==> config.mk <==
export PLATFORM = asap7
export DESIGN_NAME = sdram_writer_flat
export DESIGN_NICKNAME = d
export VERILOG_FILES = /design/src/rtl/sdram_pkg.sv /design/src/rtl/sdram_writer_if.sv /design/src/rtl/sdram_writer.sv /design/src/flat_wrapper.sv
export SDC_FILE = /design/constraint.sdc
export NUM_CORES = 1
export LEC_CHECK = 0
export ABC_AREA = 1
export BUFFER_PORTS_ARGS = -buffer_cell BUFx2_ASAP7_75t_R
export CORE_MARGIN = 1.5
export CORE_UTILIZATION = 40
export CORNER = TC
export DETAILED_ROUTE_END_ITERATION = 10
export HOLD_SLACK_MARGIN = 12.0
export PLACE_DENSITY = 0.76
export SLEW_MARGIN = 20
export SYNTH_ARGS = -nofsm -noshare
export SYNTH_HDL_FRONTEND = slang
export SYNTH_SLANG_ARGS = --single-unit
==> constraint.sdc <==
# times in ps, capacitances in fF
create_clock -name sdram_clk -period 778 [get_ports sdram_clk]
set_clock_uncertainty 20 [all_clocks]
set_input_delay 77.8 -clock sdram_clk [delete_from_list [all_inputs] [get_ports sdram_clk]]
set_output_delay 77.8 -clock sdram_clk [all_outputs]
set_load 0.5 [all_outputs]
==> src/rtl/sdram_pkg.sv <==
// Shared definitions for the SDRAM frame-buffer write and read paths.
//   state_t          : writer FSM encoding (IDLE, ARM, BURST)
//   SDRAM_DATA_W     : Avalon data width (one word = 8 pixels)
//   SDRAM_BE_W       : Avalon byteenable width
//   SDRAM_BURST_W    : Avalon burstcount width
//   DEF_FRAME_WORDS  : 64-bit words in a 1920x1080 frame
//   DEF_BURST_LEN    : default words per full burst
package sdram_pkg;

    typedef enum logic [1:0] {
        IDLE  = 2'd0,
        ARM   = 2'd1,
        BURST = 2'd2
    } state_t;

    localparam int SDRAM_DATA_W    = 64;
    localparam int SDRAM_BE_W      = 8;
    localparam int SDRAM_BURST_W   = 8;
    localparam int DEF_FRAME_WORDS = 259200;
    localparam int DEF_BURST_LEN   = 16;

endpackage

==> src/rtl/sdram_writer_if.sv <==
// Bus bundle between the frame writer, its show-ahead pixel FIFO and the
// Avalon-MM SDRAM slave.
//   pix_data_i / pix_usedw_i / pix_rdreq_o : FIFO head word, fill level, pop
//   sdram_*                                : Avalon-MM burst write master
// Handshake: a beat transfers on every cycle where sdram_write_o is high and
// sdram_waitrequest_i is low; pix_rdreq_o is high on exactly those cycles, so
// the FIFO pops the word that was just accepted and presents the next one.
// While waitrequest is high every master output, including writedata, holds.
interface sdram_writer_if
#(
    parameter int ADDR_W  = 29,
    parameter int USEDW_W = 9
);
    import sdram_pkg::*;

    logic [SDRAM_DATA_W-1:0]  pix_data_i;
    logic [USEDW_W-1:0]       pix_usedw_i;
    logic                     pix_rdreq_o;
    logic [ADDR_W-1:0]        sdram_address_o;
    logic [SDRAM_BURST_W-1:0] sdram_burstcount_o;
    logic                     sdram_write_o;
    logic [SDRAM_DATA_W-1:0]  sdram_writedata_o;
    logic [SDRAM_BE_W-1:0]    sdram_byteenable_o;
    logic                     sdram_waitrequest_i;

    modport master (
        input  pix_data_i, pix_usedw_i, sdram_waitrequest_i,
        output pix_rdreq_o, sdram_address_o, sdram_burstcount_o,
               sdram_write_o, sdram_writedata_o, sdram_byteenable_o
    );

    modport slave (
        output pix_data_i, pix_usedw_i, sdram_waitrequest_i,
        input  pix_rdreq_o, sdram_address_o, sdram_burstcount_o,
               sdram_write_o, sdram_writedata_o, sdram_byteenable_o
    );

endinterface

==> src/rtl/sdram_writer.sv <==
// Avalon-MM burst write master: drains 64-bit pixel words from a show-ahead
// FIFO and writes them as one linear frame starting at BASE_ADDR, then wraps.
// Ports:
//   sdram_clk, rst   : clock, asynchronous active-high reset
//   enable_i         : allow new bursts (sampled at burst boundaries only)
//   bus (master)     : FIFO pop side plus Avalon-MM write master
//   frame_done_o     : one-cycle pulse after the last word of a frame
//   frame_ready_o    : sticky, set after the first complete frame
//   state_dbg_o      : current FSM state
module sdram_writer
    import sdram_pkg::*;
#(
    parameter int BURST_LEN   = DEF_BURST_LEN,
    parameter int FRAME_WORDS = DEF_FRAME_WORDS,
    parameter int BASE_ADDR   = 0,
    parameter int ADDR_W      = 29,
    parameter int USEDW_W     = 9
)(
    input  logic           sdram_clk,
    input  logic           rst,
    input  logic           enable_i,
    sdram_writer_if.master bus,
    output logic           frame_done_o,
    output logic           frame_ready_o,
    output state_t         state_dbg_o
);

    localparam int WW_W = $clog2(FRAME_WORDS + 1);

    state_t                   state_q, state_d;
    logic [WW_W-1:0]          words_q, words_d;
    logic [SDRAM_BURST_W-1:0] beats_q, beats_d;
    logic [ADDR_W-1:0]        addr_q, addr_d;
    logic [SDRAM_BURST_W-1:0] bc_q, bc_d;
    logic                     write_q, write_d;
    logic                     done_q, done_d;
    logic                     ready_q, ready_d;

    logic                     accept;
    logic                     last_beat;
    logic                     frame_end;
    logic                     start_ok;
    logic [31:0]              remaining;
    logic [31:0]              blen32;
    logic [SDRAM_BURST_W-1:0] blen;

    assign accept    = write_q & ~bus.sdram_waitrequest_i;
    assign last_beat = accept && (beats_q == SDRAM_BURST_W'(1));
    // Only true on the final beat of the tail burst of a frame.
    assign frame_end = accept && (words_q == WW_W'(FRAME_WORDS - 1));

    assign bus.pix_rdreq_o        = accept;
    assign bus.sdram_writedata_o  = bus.pix_data_i;
    assign bus.sdram_byteenable_o = {SDRAM_BE_W{1'b1}};
    assign bus.sdram_address_o    = addr_q;
    assign bus.sdram_burstcount_o = bc_q;
    assign bus.sdram_write_o      = write_q;
    assign frame_done_o           = done_q;
    assign frame_ready_o          = ready_q;
    assign state_dbg_o            = state_q;

    // Length of the next burst: a full burst, or the shorter frame tail.
    // A burst only starts once the FIFO already holds every word of it, so
    // write never has to drop mid-burst for lack of data.
    always_comb begin
        remaining = 32'(FRAME_WORDS) - 32'(words_q);
        blen32    = (remaining < 32'(BURST_LEN)) ? remaining : 32'(BURST_LEN);
        blen      = SDRAM_BURST_W'(blen32);
        start_ok  = (32'(bus.pix_usedw_i) >= blen32);
    end

    // State and output registers.
    always_ff @(posedge sdram_clk or posedge rst) begin
        if (rst) begin
            state_q <= IDLE;
            words_q <= '0;
            beats_q <= '0;
            addr_q  <= ADDR_W'(BASE_ADDR);
            bc_q    <= '0;
            write_q <= 1'b0;
            done_q  <= 1'b0;
            ready_q <= 1'b0;
        end else begin
            state_q <= state_d;
            words_q <= words_d;
            beats_q <= beats_d;
            addr_q  <= addr_d;
            bc_q    <= bc_d;
            write_q <= write_d;
            done_q  <= done_d;
            ready_q <= ready_d;
        end
    end

    // Next state. A running burst always finishes (Avalon cannot abort a
    // burst); enable_i only decides where to go once it has.
    always_comb begin
        state_d = state_q;
        unique case (state_q)
            IDLE: begin
                if (enable_i) state_d = ARM;
            end
            ARM: begin
                if (!enable_i)     state_d = IDLE;
                else if (start_ok) state_d = BURST;
            end
            BURST: begin
                if (last_beat) state_d = enable_i ? ARM : IDLE;
            end
            default: state_d = IDLE;
        endcase
    end

    // Next values of the registered outputs and counters.
    always_comb begin
        words_d = words_q;
        beats_d = beats_q;
        addr_d  = addr_q;
        bc_d    = bc_q;
        write_d = write_q;
        done_d  = 1'b0;
        ready_d = ready_q;
        unique case (state_q)
            ARM: begin
                if (enable_i && start_ok) begin
                    write_d = 1'b1;
                    bc_d    = blen;
                    beats_d = blen;
                    addr_d  = ADDR_W'(BASE_ADDR) + ADDR_W'(words_q);
                end
            end
            BURST: begin
                if (accept) begin
                    beats_d = beats_q - SDRAM_BURST_W'(1);
                    if (frame_end) begin
                        words_d = '0;
                        done_d  = 1'b1;
                        ready_d = 1'b1;
                    end else begin
                        words_d = words_q + WW_W'(1);
                    end
                    if (last_beat) begin
                        write_d = 1'b0;
                        bc_d    = '0;
                    end
                end
            end
            default: ;
        endcase
    end

endmodule

==> src/flat_wrapper.sv <==
// flat-port wrapper written by rule: the top's interface ports become plain ports
module sdram_writer_flat import sdram_pkg::*;
#(
    parameter int BURST_LEN   = DEF_BURST_LEN,
    parameter int FRAME_WORDS = DEF_FRAME_WORDS,
    parameter int BASE_ADDR   = 0,
    parameter int ADDR_W      = 29,
    parameter int USEDW_W     = 9
)
  (sdram_clk, rst, enable_i, frame_done_o, frame_ready_o, state_dbg_o, bus_pix_data_i, bus_pix_usedw_i, bus_sdram_waitrequest_i, bus_pix_rdreq_o, bus_sdram_address_o, bus_sdram_burstcount_o, bus_sdram_write_o, bus_sdram_writedata_o, bus_sdram_byteenable_o);
  sdram_writer_if #(.ADDR_W(ADDR_W), .USEDW_W(USEDW_W)) bus_i ();
  input  logic sdram_clk;
  input  logic rst;
  input  logic enable_i;
  output logic frame_done_o;
  output logic frame_ready_o;
  output state_t state_dbg_o;
  input wire logic [$bits(bus_i.pix_data_i)-1:0] bus_pix_data_i;
  input wire logic [$bits(bus_i.pix_usedw_i)-1:0] bus_pix_usedw_i;
  input wire logic [$bits(bus_i.sdram_waitrequest_i)-1:0] bus_sdram_waitrequest_i;
  output wire logic [$bits(bus_i.pix_rdreq_o)-1:0] bus_pix_rdreq_o;
  output wire logic [$bits(bus_i.sdram_address_o)-1:0] bus_sdram_address_o;
  output wire logic [$bits(bus_i.sdram_burstcount_o)-1:0] bus_sdram_burstcount_o;
  output wire logic [$bits(bus_i.sdram_write_o)-1:0] bus_sdram_write_o;
  output wire logic [$bits(bus_i.sdram_writedata_o)-1:0] bus_sdram_writedata_o;
  output wire logic [$bits(bus_i.sdram_byteenable_o)-1:0] bus_sdram_byteenable_o;
  assign bus_i.pix_data_i = bus_pix_data_i;
  assign bus_i.pix_usedw_i = bus_pix_usedw_i;
  assign bus_i.sdram_waitrequest_i = bus_sdram_waitrequest_i;
  assign bus_pix_rdreq_o = bus_i.pix_rdreq_o;
  assign bus_sdram_address_o = bus_i.sdram_address_o;
  assign bus_sdram_burstcount_o = bus_i.sdram_burstcount_o;
  assign bus_sdram_write_o = bus_i.sdram_write_o;
  assign bus_sdram_writedata_o = bus_i.sdram_writedata_o;
  assign bus_sdram_byteenable_o = bus_i.sdram_byteenable_o;
  sdram_writer #(.BURST_LEN(BURST_LEN), .FRAME_WORDS(FRAME_WORDS), .BASE_ADDR(BASE_ADDR), .ADDR_W(ADDR_W), .USEDW_W(USEDW_W)) u_core (.sdram_clk(sdram_clk), .rst(rst), .enable_i(enable_i), .bus(bus_i), .frame_done_o(frame_done_o), .frame_ready_o(frame_ready_o), .state_dbg_o(state_dbg_o));
endmodule
======== Word level (Yosys, flattened, before mapping) ========
Index checks and enable logic that the tools add are counted.
operators by class
  reductions and logical operators ........ 11
  equal/unequal tests ..................... 9
  mux-type cells .......................... 21
  bitwise operators ....................... 2
  $add $sub $neg .......................... 3
  $lt $le $gt $ge ......................... 2
operator list
  kind                    count
  $ge 9x32->1             1
  $lt 32x5->1 const B     1
  $mux 32                 1
  $mux 8                  4
  $pmux 8 s2              2
  $sub 18x18->19 const A  1
  $add 18x1->18 const B   1
  $eq 18x18->1 const B    1
  $mux 18                 1
  $reduce_and 3->1        3
  $eq 8x1->1 const B      1
  $mux 2                  4
  $sub 8x1->8 const B     1
  $mux 1                  7
  $ne 2x1->1 const B      3
  $pmux 2 s3              1
  $reduce_and 2->1        2
  $reduce_and 4->1        1
  $logic_and 1x1->1       3
  $ne 3x2->1 const B      1
  $eq 2x1->1 const B      1
  $eq 2x2->1 const B      1
  $logic_not 2->1         1
  $ne 2x2->1 const B      1
  other kinds (4)         4
word-level totals
  flip-flop bits (word level) ............. 57
  output and inout bits ................... 115
  input bits .............................. 77
  word-level logic and storage cells ...... 56

======== Longest topological paths before layout ========
Gate-level depths: netlist (run 1).
  depth in word-level cells ............... 7
  gate-level depth with buffers ........... 18
  depth with buffers taken out ............ 16

======== Worst setup path after synthesis (run 1) ========
OpenSTA, ideal clock, no wires.
  path kind ............................... reg2reg
  from .................................... register u_core.words_q[0]
  to ...................................... register u_core.addr_q[0] (netlist: u_core.bus.sdram_address_o[0])
  buffers on the path ..................... 1
  setup time .............................. 27.7 ps
  arrival time ............................ 405.9 ps
  path slack .............................. 324.4 ps
  stages on the path, launching flop included .. 16
  cell sequence ........................... DFFASRHQNx1 > NAND2x2 > NOR2x2 > AOI21x1 > NOR2x1 > NAND2x1 > NOR2x1 > NAND2x2 > NOR2x2 > NAND2x2 > OA21x2 > INVx1 > OAI21x1 > BUFx2 > NAND2x1 > OAI21x1
on the way
  cells in the longest elaborated chain, start to end .. 6
ends and longest elaborated chain
  element                     RTL line             RTL
  from (decl)                 sdram_writer.sv:31   logic [WW_W-1:0] words_q, words_d;
  from (signal assigned)      sdram_writer.sv:85   words_q <= words_d;
  $sub 18x18->19              sdram_writer.sv:66   remaining = 32'(FRAME_WORDS) - 32'(words_q);
  $lt 32x5->1                 sdram_writer.sv:67   blen32 = (remaining < 32'(BURST_LEN)) ? remaining : 32'(BURST_LEN);
  $mux 32                     sdram_writer.sv:67
  $ge 9x32->1                 sdram_writer.sv:69   start_ok = (32'(bus.pix_usedw_i) >= blen32);
  $logic_and 1x1->1           sdram_writer.sv:125  if (enable_i && start_ok) begin
  $reduce_and 2->1 (no line)  n/a
  to (signal assigned)        sdram_writer.sv:78   addr_q <= ADDR_W'(BASE_ADDR);
  to (signal assigned)        sdram_writer.sv:87   addr_q <= addr_d;
  to (decl)                   sdram_writer.sv:33   logic [ADDR_W-1:0] addr_q, addr_d;
Several ways; a longest one is shown, not always the timed one.
A chain may end at the register's enable or synchronous reset.

======== Worst setup path in the final report (run 1) ========
  from .................................... register u_core.words_q[3]
  to ...................................... register u_core.beats_q[0]
on the way
  cells in the longest elaborated chain, start to end .. 7
  elaborated cells between the ends (all ways) .. 9
ends and longest elaborated chain
  element                     RTL line             RTL
  $sub 18x18->19 (*)          sdram_writer.sv:66
  $lt 32x5->1                 sdram_writer.sv:67
  $mux 32 (*)                 sdram_writer.sv:67
  $ge 9x32->1                 sdram_writer.sv:69
  $logic_and 1x1->1           sdram_writer.sv:125
  $ne 2x1->1 (no line)        n/a
  $reduce_and 3->1 (no line)  n/a
  to (signal assigned)        sdram_writer.sv:86   beats_q <= beats_d;
  to (decl)                   sdram_writer.sv:32   logic [SDRAM_BURST_W-1:0] beats_q, beats_d;
Mark *: on every way between the ends. The rest lies on a longest branch, timed or not. The select of a mux whose other input is x is not followed.

==> results of run 1 <==
## through the flow
stage / utilization / instance area (µm²) / cells / power, W
detailed placement: 0.413 / 61.8 / 610 / 0.000266
CTS: 0.418 / 62.6 / 617 / 0.000308
global route: 0.423 / 63.2 / 620 / 0.000321
floorplan: - / 64.0 / 579 / 0.000254
finish: 0.423 / 63.2 / 620 / 0.000306
global placement: 0.413 / 61.8 / 610 / 0.000264
## path summary, 6_finish.rpt
| check | startpoint | to | slack (ps) |
|---|---|---|---|
| hold / removal | rst | u_core.bus.sdram_burstcount_o[1] | 20 |
| max in group asynchronous | rst | u_core.words_q[2] | 611 |
| setup / recovery | u_core.words_q[3] | u_core.beats_q[0] | 224 |
| hold reg to reg | u_core.frame_ready_o | u_core.frame_ready_o | 35 |
| setup reg to reg | u_core.words_q[3] | u_core.beats_q[0] | 224 |
| min in group sdram_clk | enable_i | u_core.state_dbg_o[0] | 29 |
## layout by cell type (no fill, tap or decap), types with 3 or more instances in the layout
cell	Yosys	layout
INVx1	79	78
TIEHIx1	1	62
NAND2x1	54	54
DFFASRHQNx1	54	54
OAI21x1	45	45
BUFx2	92	42
NOR2x1	37	37
AND3x1	23	23
NAND3x1	15	15
AOI21x1	14	14
TIELOx1	1	14
AND2x2	13	13
AO21x1	13	13
OA21x2	12	12
NAND2x2	11	11
XOR2x2	11	11
BUFx4	0	5
OR5x1	3	3
INVx2	2	3
## synthesized netlist by cell type
library cell	n
AND2x2	13
AND3x1	23
AND4x1	1
AND5x1	2
AO21x1	13
AO32x1	1
AOI21x1	14
AOI22x1	1
BUFx2	92
BUFx3	2
BUFx6f	7
DFFASRHQNx1	54
INVx1	79
INVx2	2
INVx3	1
MAJx2	1
NAND2x1	54
NAND2x2	11
NAND3x1	15
NAND3x2	1
NOR2x1	37
NOR2x2	2
NOR3x1	1
NOR3x2	1
OA21x2	12
OAI21x1	45
OR2x2	1
OR3x1	2
OR5x1	3
TIEHIx1	1
TIELOx1	1
XNOR2x2	1
XOR2x2	11
## power breakdown
group	switching, W	leakage, nW	internal, W	total, W
Sequential	0.0000192	8.64	0.0000903	0.000110
Combinational	0.0000889	35.4	0.0000660	0.000155
Clock	0.0000251	0.912	0.0000166	0.0000417
## cells by family after synthesis
logic type      Yosys count
compound gates           86
buf+inv                 183
fa+ha+maj                 1
flops                    54
other cells               2
simple gates            167
xor+xnor                 12
## per-layer routing
| layer | global-route usage | up-vias | wire (µm) |
|---|---|---|---|
| M1 | - | 1450 | - |
| M2 | 0.132 | 1978 | 394 |
| M3 | 0.104 | 237 | 472 |
| M4 | 0.0230 | 137 | 142 |
| M5 | 0.0230 | 18 | 72 |
| M6 | 0.00246 | 0 | 2 |
| M7 | 0 | - | 0 |
## repair_timing
action / in CTS / in global routing
setup buffers: 0 / 0
hold buffers: 0 / 1
endpoints found under the hold margin: 0 / 13
## area by class of cell
cell class              count  area (µm²)  share of cell area
multi-input cells         266        28.7               0.454
clock buffers               6       0.685              0.0108
well taps                  90        2.62              0.0415
flip-flops and latches     54        20.5               0.324
tie cells                  76        3.32              0.0526
clock inverters             1      0.0729             0.00115
repair buffers             45        3.70              0.0586
inverters                  82        3.66              0.0579
## worst min-delay path, stage by stage
cell and delay (ps):
BUFx2 15, BUFx2 18, INVx2 25
## sequential cells by signal, summed over array words and instances (netlist names)
register,count
u_core.bus.sdram_address_o,18
u_core.words_q,18
u_core.beats_q,8
u_core.bus.sdram_burstcount_o,5
u_core.state_dbg_o,2
u_core.bus.sdram_write_o,1
u_core.frame_done_o,1
u_core.frame_ready_o,1
==> results.toml, run 1 <==
[status]
outcome = "completed"

[placed_design]
routabilityCongestion = 0.555
pre_cts_slack_ps = 228
io_buffer_count = 41
dp_hpwl_um = 865

[logic_synthesis]
syn_area_per_cell_um2 = 0.120
yosys-top-cells-area = "DFFASRHQNx1 34%, BUFx2 11%, OAI21x1 8.6%"
synthSimpleGateAreaFrac = 0.281
synth-xor-area-share = 0.0317
synth.largest_area_cell = "DFFASRHQNx1"
ys_seq_area_frac = 0.337
synth_seq_cells = 54
synth_compound_area_frac = 0.156
synth_fa_ha_area_frac = 0.00216
netlist_area_um2 = 60.8
ys_types = 33
synth_comb_area_leader = "simple AND/OR/NAND/NOR gates"
netlist_instances = 505
synth_top_area_share = 0.337
yosys_warnings = 1

[final_layout]
drive_above_1_share = 0.208
area_growth_pct = 4.01
n_fill_cell = 777
n_antenna_cell = 0
nets = 607

[global_route]
grt-ovfl-total = 0
grt_usage = 0.0574
grt_pass1_vias = 3596
grt_max_degree = 55
grt_pass1_wl_mm = 1.75

[floorplan]
die-height_um = 15.3
dieWidth_um = 15.3
io_pins = 192
fp-row-count = 45
start_util = 0.406
dieArea_um2 = 235
core_um2 = 150

[clock_tree]
clk_pin_slew_ps = 29
cts_max_level = 2
clk_path_buf_depth = 2
root_buffer = "BUFx4"
cts_buffers = 5
cts_tree = "built"
cts_sinks = 54
clk_latency_ps = 61
cts_resized = 0

[route]
drc = 0
postRouteWirelength_mm = 1.08
drtPass1Iterations = 2
drtIter0Drc = 48
vias_per_cell = 6.16
wire_per_inst_um = 1.75
ant_nets = 0
via_count = 3820

[setup_path]
ff2ff_path_depth = 15
slowest_stage = "DFFASRHQNx1"
worstPathRequired_ps = 801
worstPathBufferInverterCount = 3
critPathLaunchType = "register"
critPathCaptureType = "register"
critical_path_class = "reg -> reg"
path_depth = 15
crit_fanout = 49
crit_arrival_ps = 577
path_cells = "NAND2x1 -> NOR2x1 -> NAND3x1 -> INVx1 -> NOR2x1 -> NOR2x1 -> NAND2x2 -> NOR2x2 -> NAND2x2 -> OA21x2 -> INVx1 -> OAI21x1 -> BUFx3 -> NAND3x1 -> NAND2x2"
slowest_delay_ps = 97
cp_top_family = "simple AND/OR/NAND/NOR gates"

[timing]
rsz0062_at_grt = "no"
hold_viol = 0
finalSetupViolCount = 0
post-route-period-util = 0.713
hold_slack_ps = 20.0
min_period_ps = 554
maxSlewHeadroom = 0.384
worstMarginPinSlew_ps = 197
fin_setup_tns_ps = 0
max_freq_mhz = 1800
maxSlewViolCount = 0
worst_slack_ps = 224

[pwr]
irDropWorstVdd_mv = 1.16
p_leak_nw = 45.0
power.density_nw_per_um2 = 4840

[min_path]
hold_class = "in -> async"

[flow_run]
drv_cap = 0
(Power assumes the default switching activity.)
==> run 2: changes to the inputs <==
==> constraint.sdc (replaced) <==
# times in ps, capacitances in fF
create_clock -name sdram_clk -period 530 [get_ports sdram_clk]
set_clock_uncertainty 20 [all_clocks]
set_input_delay 53 -clock sdram_clk [delete_from_list [all_inputs] [get_ports sdram_clk]]
set_output_delay 53 -clock sdram_clk [all_outputs]
set_load 0.5 [all_outputs]
==> run 2 against run 1 <==
Compared with the run above:
- fmax grew 12%
- clock power grew 71%
- combinational power grew 52%
- setup slack lost 190 ps
- sequential power increased by 43%
- register-to-register slack worse by 190 ps
- final area rose by 1.5%
- critical path depth is 1 higher
- sequential cell count unchanged
- die area stayed put
- worst hold slack worse by 7.1 ps
- largest cell class unchanged
==> results.toml, run 2 (synthesis gave the netlist of run 1 again) <==
[status]
outcome = "completed"

[route]
wire_per_inst_um = 1.71
via_count = 3881
ant_nets = 0
drtPass1Iterations = 3
vias_per_cell = 6.17
drtIter0Drc = 53
postRouteWirelength_mm = 1.07
drc = 0

[pwr]
pwr-share-seq = 0.338
clkPwrFrac = 0.154
netSwitchingFraction = 0.424
p_leak_nw = 46.6
switching_power_w = 0.000197
p_int_w = 0.000267
combPwrFrac = 0.508
total_power_w = 0.000464
power.density_nw_per_um2 = 7230
irDropWorstVdd_mv = 2.25

[clock_tree]
cts_sinks = 54
clk_path_buf_depth = 2
postCtsHoldBufs = 1
clk_latency_ps = 60
clk_pin_slew_ps = 29
cts_max_level = 2
cts_resized = 0
postCtsSetupBuffers = 0
cts_tree = "built"
root_buffer = "BUFx4"
cts_buffers = 5

[final_layout]
n_antenna_cell = 0
final_cell_mix = "78 x INVx1, 62 x TIEHIx1, 54 x NAND2x1, 54 x DFFASRHQNx1, 45 x OAI21x1"
final_cell_area_um2 = 64.2
drive_above_1_share = 0.221
nets = 615
layout_commonest_cell = "INVx1"
area_growth_pct = 5.59
n_fill_cell = 747

[placed_design]
routabilityCongestion = 0.526
io_buffer_count = 41
post_dp_cell_area_um2 = 62.4
dp_hpwl_um = 867

[timing]
hold_slack_ps = 12.9
min_period_ps = 494
rsz0062_at_grt = "no"
worstMarginPinSlew_ps = 113
max_freq_mhz = 2020
maxSlewHeadroom = 0.646
fin_setup_tns_ps = 0
maxSlewViolCount = 0
finalSetupViolCount = 0
post-route-period-util = 0.933
hold_viol = 0

[floorplan]
io_pins = 192
start_util = 0.406
fp-row-count = 45
dieArea_um2 = 235
die-height_um = 15.3
dieWidth_um = 15.3
core_um2 = 150

[setup_path]
critPathCaptureType = "register"
critical_path_class = "reg -> reg"
crit_arrival_ps = 516
slowest_stage = "DFFASRHQNx1"
worstPathRequired_ps = 552
crit_fanout = 49
critPathLaunchType = "register"
slowest_delay_ps = 82
path_cells = "NAND2x1 -> NOR2x1 -> AOI21x1 -> NOR2x1 -> NAND2x1 -> NOR2x1 -> NAND2x2 -> NOR2x2 -> NAND2x2 -> NAND2x1 -> OAI21x1 -> AOI21x1 -> OAI21x1 -> BUFx6f -> NAND3x1 -> NAND2x2"

[flow_run]
drv_cap = 0

[global_route]
grt-ovfl-total = 0
grt_pass1_wl_mm = 1.72
grt_usage = 0.0560
grt_pass1_vias = 3613
grt_max_degree = 55

[min_path]
hold_class = "in -> async"
[run 2: cell count changes in the layout (fill, tap and decap cells not counted)]
cell    previous run  this run
BUFx10             0         2
BUFx6f             0         1
BUFx2             42        44
BUFx8              1         0
BUFx3              1         6
[run 2: metrics by stage]
stage / cells / utilization / setup slack [ps]
CTS: 625 / 0.424 / 38.3
floorplan: 579 / - / 76.4
global placement: 616 / 0.417 / 48.1
global route: 629 / 0.429 / 10.8
detailed placement: 616 / 0.417 / 40.3
finish: 629 / 0.429 / 35.7
[run 2: worst paths after layout]
check | start | slack, ps | cells past startpoint | to
setup / recovery | u_core.words_q[4] | 36 | 16 | u_core.beats_q[0]
hold / removal | rst | 13 | 4 | u_core.frame_done_o
setup reg to reg | u_core.words_q[4] | 36 | 16 | u_core.beats_q[0]
hold reg to reg | u_core.frame_ready_o | 36 | 1 | u_core.frame_ready_o
max in group asynchronous | rst | 406 | 5 | u_core.words_q[0]
min in group sdram_clk | bus_pix_usedw_i[3] | 21 | 5 | u_core.state_dbg_o[0]
[run 2: cell type report]
cell class | instances | area, µm² | share of cell area
repair buffers | 53 | 4.43 | 0.0691
tie cells | 76 | 3.32 | 0.0518
clock inverters | 1 | 0.0729 | 0.00114
clock buffers | 7 | 0.919 | 0.0143
well taps | 90 | 2.62 | 0.0409
multi-input cells | 266 | 28.7 | 0.447
inverters | 82 | 3.66 | 0.0570
flip-flops and latches | 54 | 20.5 | 0.319
[run 2: layer usage]
metal / up-vias / wire length, µm / track usage / part of all wire
M4: 139 / 131 / 0.0235 / 0.12
M7: - / 0 / 0 / 0
M3: 238 / 465 / 0.102 / 0.43
M2: 2019 / 407 / 0.129 / 0.38
M6: 0 / 2 / 0.00246 / 0.0019
M5: 18 / 68 / 0.0193 / 0.063
M1: 1467 / - / - / -
[run 2: power groups by stage]
| stage | Combinational [W] | Clock [W] | Sequential, W |
|---|---|---|---|
| global placement | 0.000232 | 0 | 0.000160 |
| floorplan | 0.000218 | 0 | 0.000156 |
| global route | 0.000251 | 0.0000758 | 0.000159 |
| detailed placement | 0.000235 | 0 | 0.000160 |
| finish | 0.000236 | 0.0000714 | 0.000157 |
| CTS | 0.000236 | 0.0000726 | 0.000157 |
[run 2: critical path, delay by kind of cell (launching register included)]
family                 cells  cell delay [ps]
flip-flops                 1               82
AO/OA/AOI/OAI              4               73
AND/OR/NAND/NOR           11              237
buffers and inverters      1               48
==> run 3: changes to the inputs <==
--- a/config.mk
+++ b/config.mk
@@ -6,13 +6,14 @@
 export NUM_CORES = 1
 export LEC_CHECK = 0
 export ABC_AREA = 1
-export BUFFER_PORTS_ARGS = -buffer_cell BUFx2_ASAP7_75t_R
 export CORE_MARGIN = 1.5
 export CORE_UTILIZATION = 40
 export CORNER = TC
 export DETAILED_ROUTE_END_ITERATION = 10
+export DONT_BUFFER_PORTS = 1
+export GPL_ROUTABILITY_DRIVEN = 0
 export HOLD_SLACK_MARGIN = 12.0
-export PLACE_DENSITY = 0.76
+export PLACE_DENSITY = 0.65
 export SLEW_MARGIN = 20
 export SYNTH_ARGS = -nofsm -noshare
 export SYNTH_HDL_FRONTEND = slang
==> run 3 against run 2 <==
Compared with the run above:
- cell count decreased by 6.2%
- count of clock-buffer cells in the layout decreased by 1
- setup slack improved by 1.0 ps
- routed wire length increased by 3.3%
- via count decreased by 3.1%
- combinational power decreased by 7%
- core utilization decreased by 2.1 points
- final area decreased by 4.8%
- largest cell class unchanged
==> results.toml, run 3 (synthesis gave the netlist of run 1 again) <==
[route]
wl_m2_um = 422
ant_nets = 0
drc = 0
wl_m4_um = 115
wire_per_inst_um = 1.88
vias_per_cell = 6.38
drtPass1Iterations = 3
via_count = 3762
route.m3.wl_um = 487
drtIter0Drc = 40
postRouteWirelength_mm = 1.11

[status]
outcome = "completed"

[clock_tree]
clk_pin_slew_ps = 31
cts_resized = 0
root_buffer = "BUFx4"
cts_tree = "built"
cts_buffers = 5
cts_sinks = 54
clk_path_buf_depth = 2
clk_latency_ps = 62
cts_max_level = 2

[pwr]
total_power_w = 0.000443
switching_power_w = 0.000196
p_leak_nw = 42.1
pwr-share-seq = 0.355
clkPwrFrac = 0.151
irDropWorstVdd_mv = 1.60
netSwitchingFraction = 0.442
power.density_nw_per_um2 = 7260
p_int_w = 0.000247
combPwrFrac = 0.495

[final_layout]
multi_input_area_um2 = 28.7
seqCellArea_um2 = 20.5
n_fill_cell = 761
n_antenna_cell = 0
nets = 576
drive_above_1_share = 0.160
layout_commonest_cell = "INVx1"
final_cell_mix = "78 x INVx1, 62 x TIEHIx1, 54 x NAND2x1, 54 x DFFASRHQNx1, 45 x OAI21x1"
area_growth_pct = 0.505

[min_path]
hold_class = "in -> reg"

[timing]
maxSlewHeadroom = 0.655
hold_viol = 0
finalSetupViolCount = 0
worstMarginPinSlew_ps = 111
post-route-period-util = 0.931
min_period_ps = 493
maxSlewViolCount = 0
fin_setup_tns_ps = 0
rsz0062_at_grt = "no"
max_freq_mhz = 2030

[floorplan]
dieArea_um2 = 235
io_pins = 192
dieWidth_um = 15.3
core_um2 = 150
start_util = 0.406
fp-row-count = 45
die-height_um = 15.3

[global_route]
grt-ovfl-total = 0
grt_max_degree = 50
grt_pass1_wl_mm = 1.74
grt_usage = 0.0578
grt_pass1_vias = 3514

[setup_path]
slowest_stage = "DFFASRHQNx1"
slowest_delay_ps = 87
crit_top_cell = "NAND2x2"
critPathCaptureType = "register"
critical_path_class = "reg -> reg"
critPathLaunchType = "register"
worstPathRequired_ps = 554
crit_arrival_ps = 517
path_cells = "NAND2x2 -> NOR2x1 -> NAND3x1 -> INVx1 -> NOR2x1 -> NOR2x1 -> NAND2x2 -> NOR2x2 -> NAND2x2 -> OA21x2 -> INVx1 -> OAI21x1 -> BUFx10 -> NAND3x1 -> NAND2x2"
crit_fanout = 49

[placed_design]
io_buffer_count = 0
dp_hpwl_um = 889

[flow_run]
drv_cap = 0
[run 3: cell type report]
type,count,area share
Tap cell,90,0.0430
Clock inverter,2,0.00645
Timing Repair Buffer,14,0.0205
Sequential cell,54,0.335
Inverter,82,0.0599
Clock buffer,6,0.0112
Tie cell,76,0.0544
Multi-Input combinational cell,266,0.469
[run 3: worst max-delay path, delay by kind of cell (launching register included)]
kind                   cells  cell delay [ps]
AO/OA/AOI/OAI              2               49
buffers and inverters      3               66
flip-flops                 1               87
AND/OR/NAND/NOR           10              232
[run 3: power by group through the flow]
stage | Sequential [W] | Clock, W | Combinational, W
6_report | 0.000157 | 0.0000667 | 0.000219
4_1_cts | 0.000157 | 0.0000683 | 0.000222
5_1_grt | 0.000159 | 0.0000718 | 0.000234
3_5_place_dp | 0.000161 | 0 | 0.000219
2_1_floorplan | 0.000156 | 0 | 0.000218
3_3_place_gp | 0.000160 | 0 | 0.000217
[run 3: timing repair]
item / in CTS / in global routing
hold endpoints to repair: 22 / 0
hold buffers: 6 / 0
setup buffers: 0 / 0
[run 3: final timing paths]
path                                         end                  from  cells after the start  slack (ps)
max in group asynchronous      u_core.words_q[4]                   rst                      4         432
max reg2reg                    u_core.beats_q[1]     u_core.words_q[0]                     15          37
min reg2reg                 u_core.frame_ready_o  u_core.frame_ready_o                      1          36
min in group asynchronous     u_core.words_q[17]                   rst                      4          19
min                        u_core.state_dbg_o[0]    bus_pix_usedw_i[3]                      5          13
max                            u_core.beats_q[1]     u_core.words_q[0]                     15          37
[run 3: metrics by stage]
stage / cell area [µm²] / instances / util / worst slack [ps] / hold slack [ps]
after global placement: 59.6 / 576 / 0.398 / 56.2 / 36.1
after floorplan: 64.0 / 579 / - / 76.4 / 33.8
after detailed placement: 59.6 / 576 / 0.398 / 47.8 / 37.8
final: 61.1 / 590 / 0.408 / 36.8 / 12.9
after CTS: 61.1 / 590 / 0.408 / 46.5 / 12.0
after global routing: 61.1 / 590 / 0.408 / 19.9 / 12.0
[run 3: layer usage]
metal,global-route usage,up-vias,part of all wire
M1,-,1389,-
M2,0.131,2015,0.38
M3,0.105,211,0.44
M4,0.0220,129,0.10
M5,0.0255,18,0.072
M6,0.00274,0,0.0027
M7,0,-,0
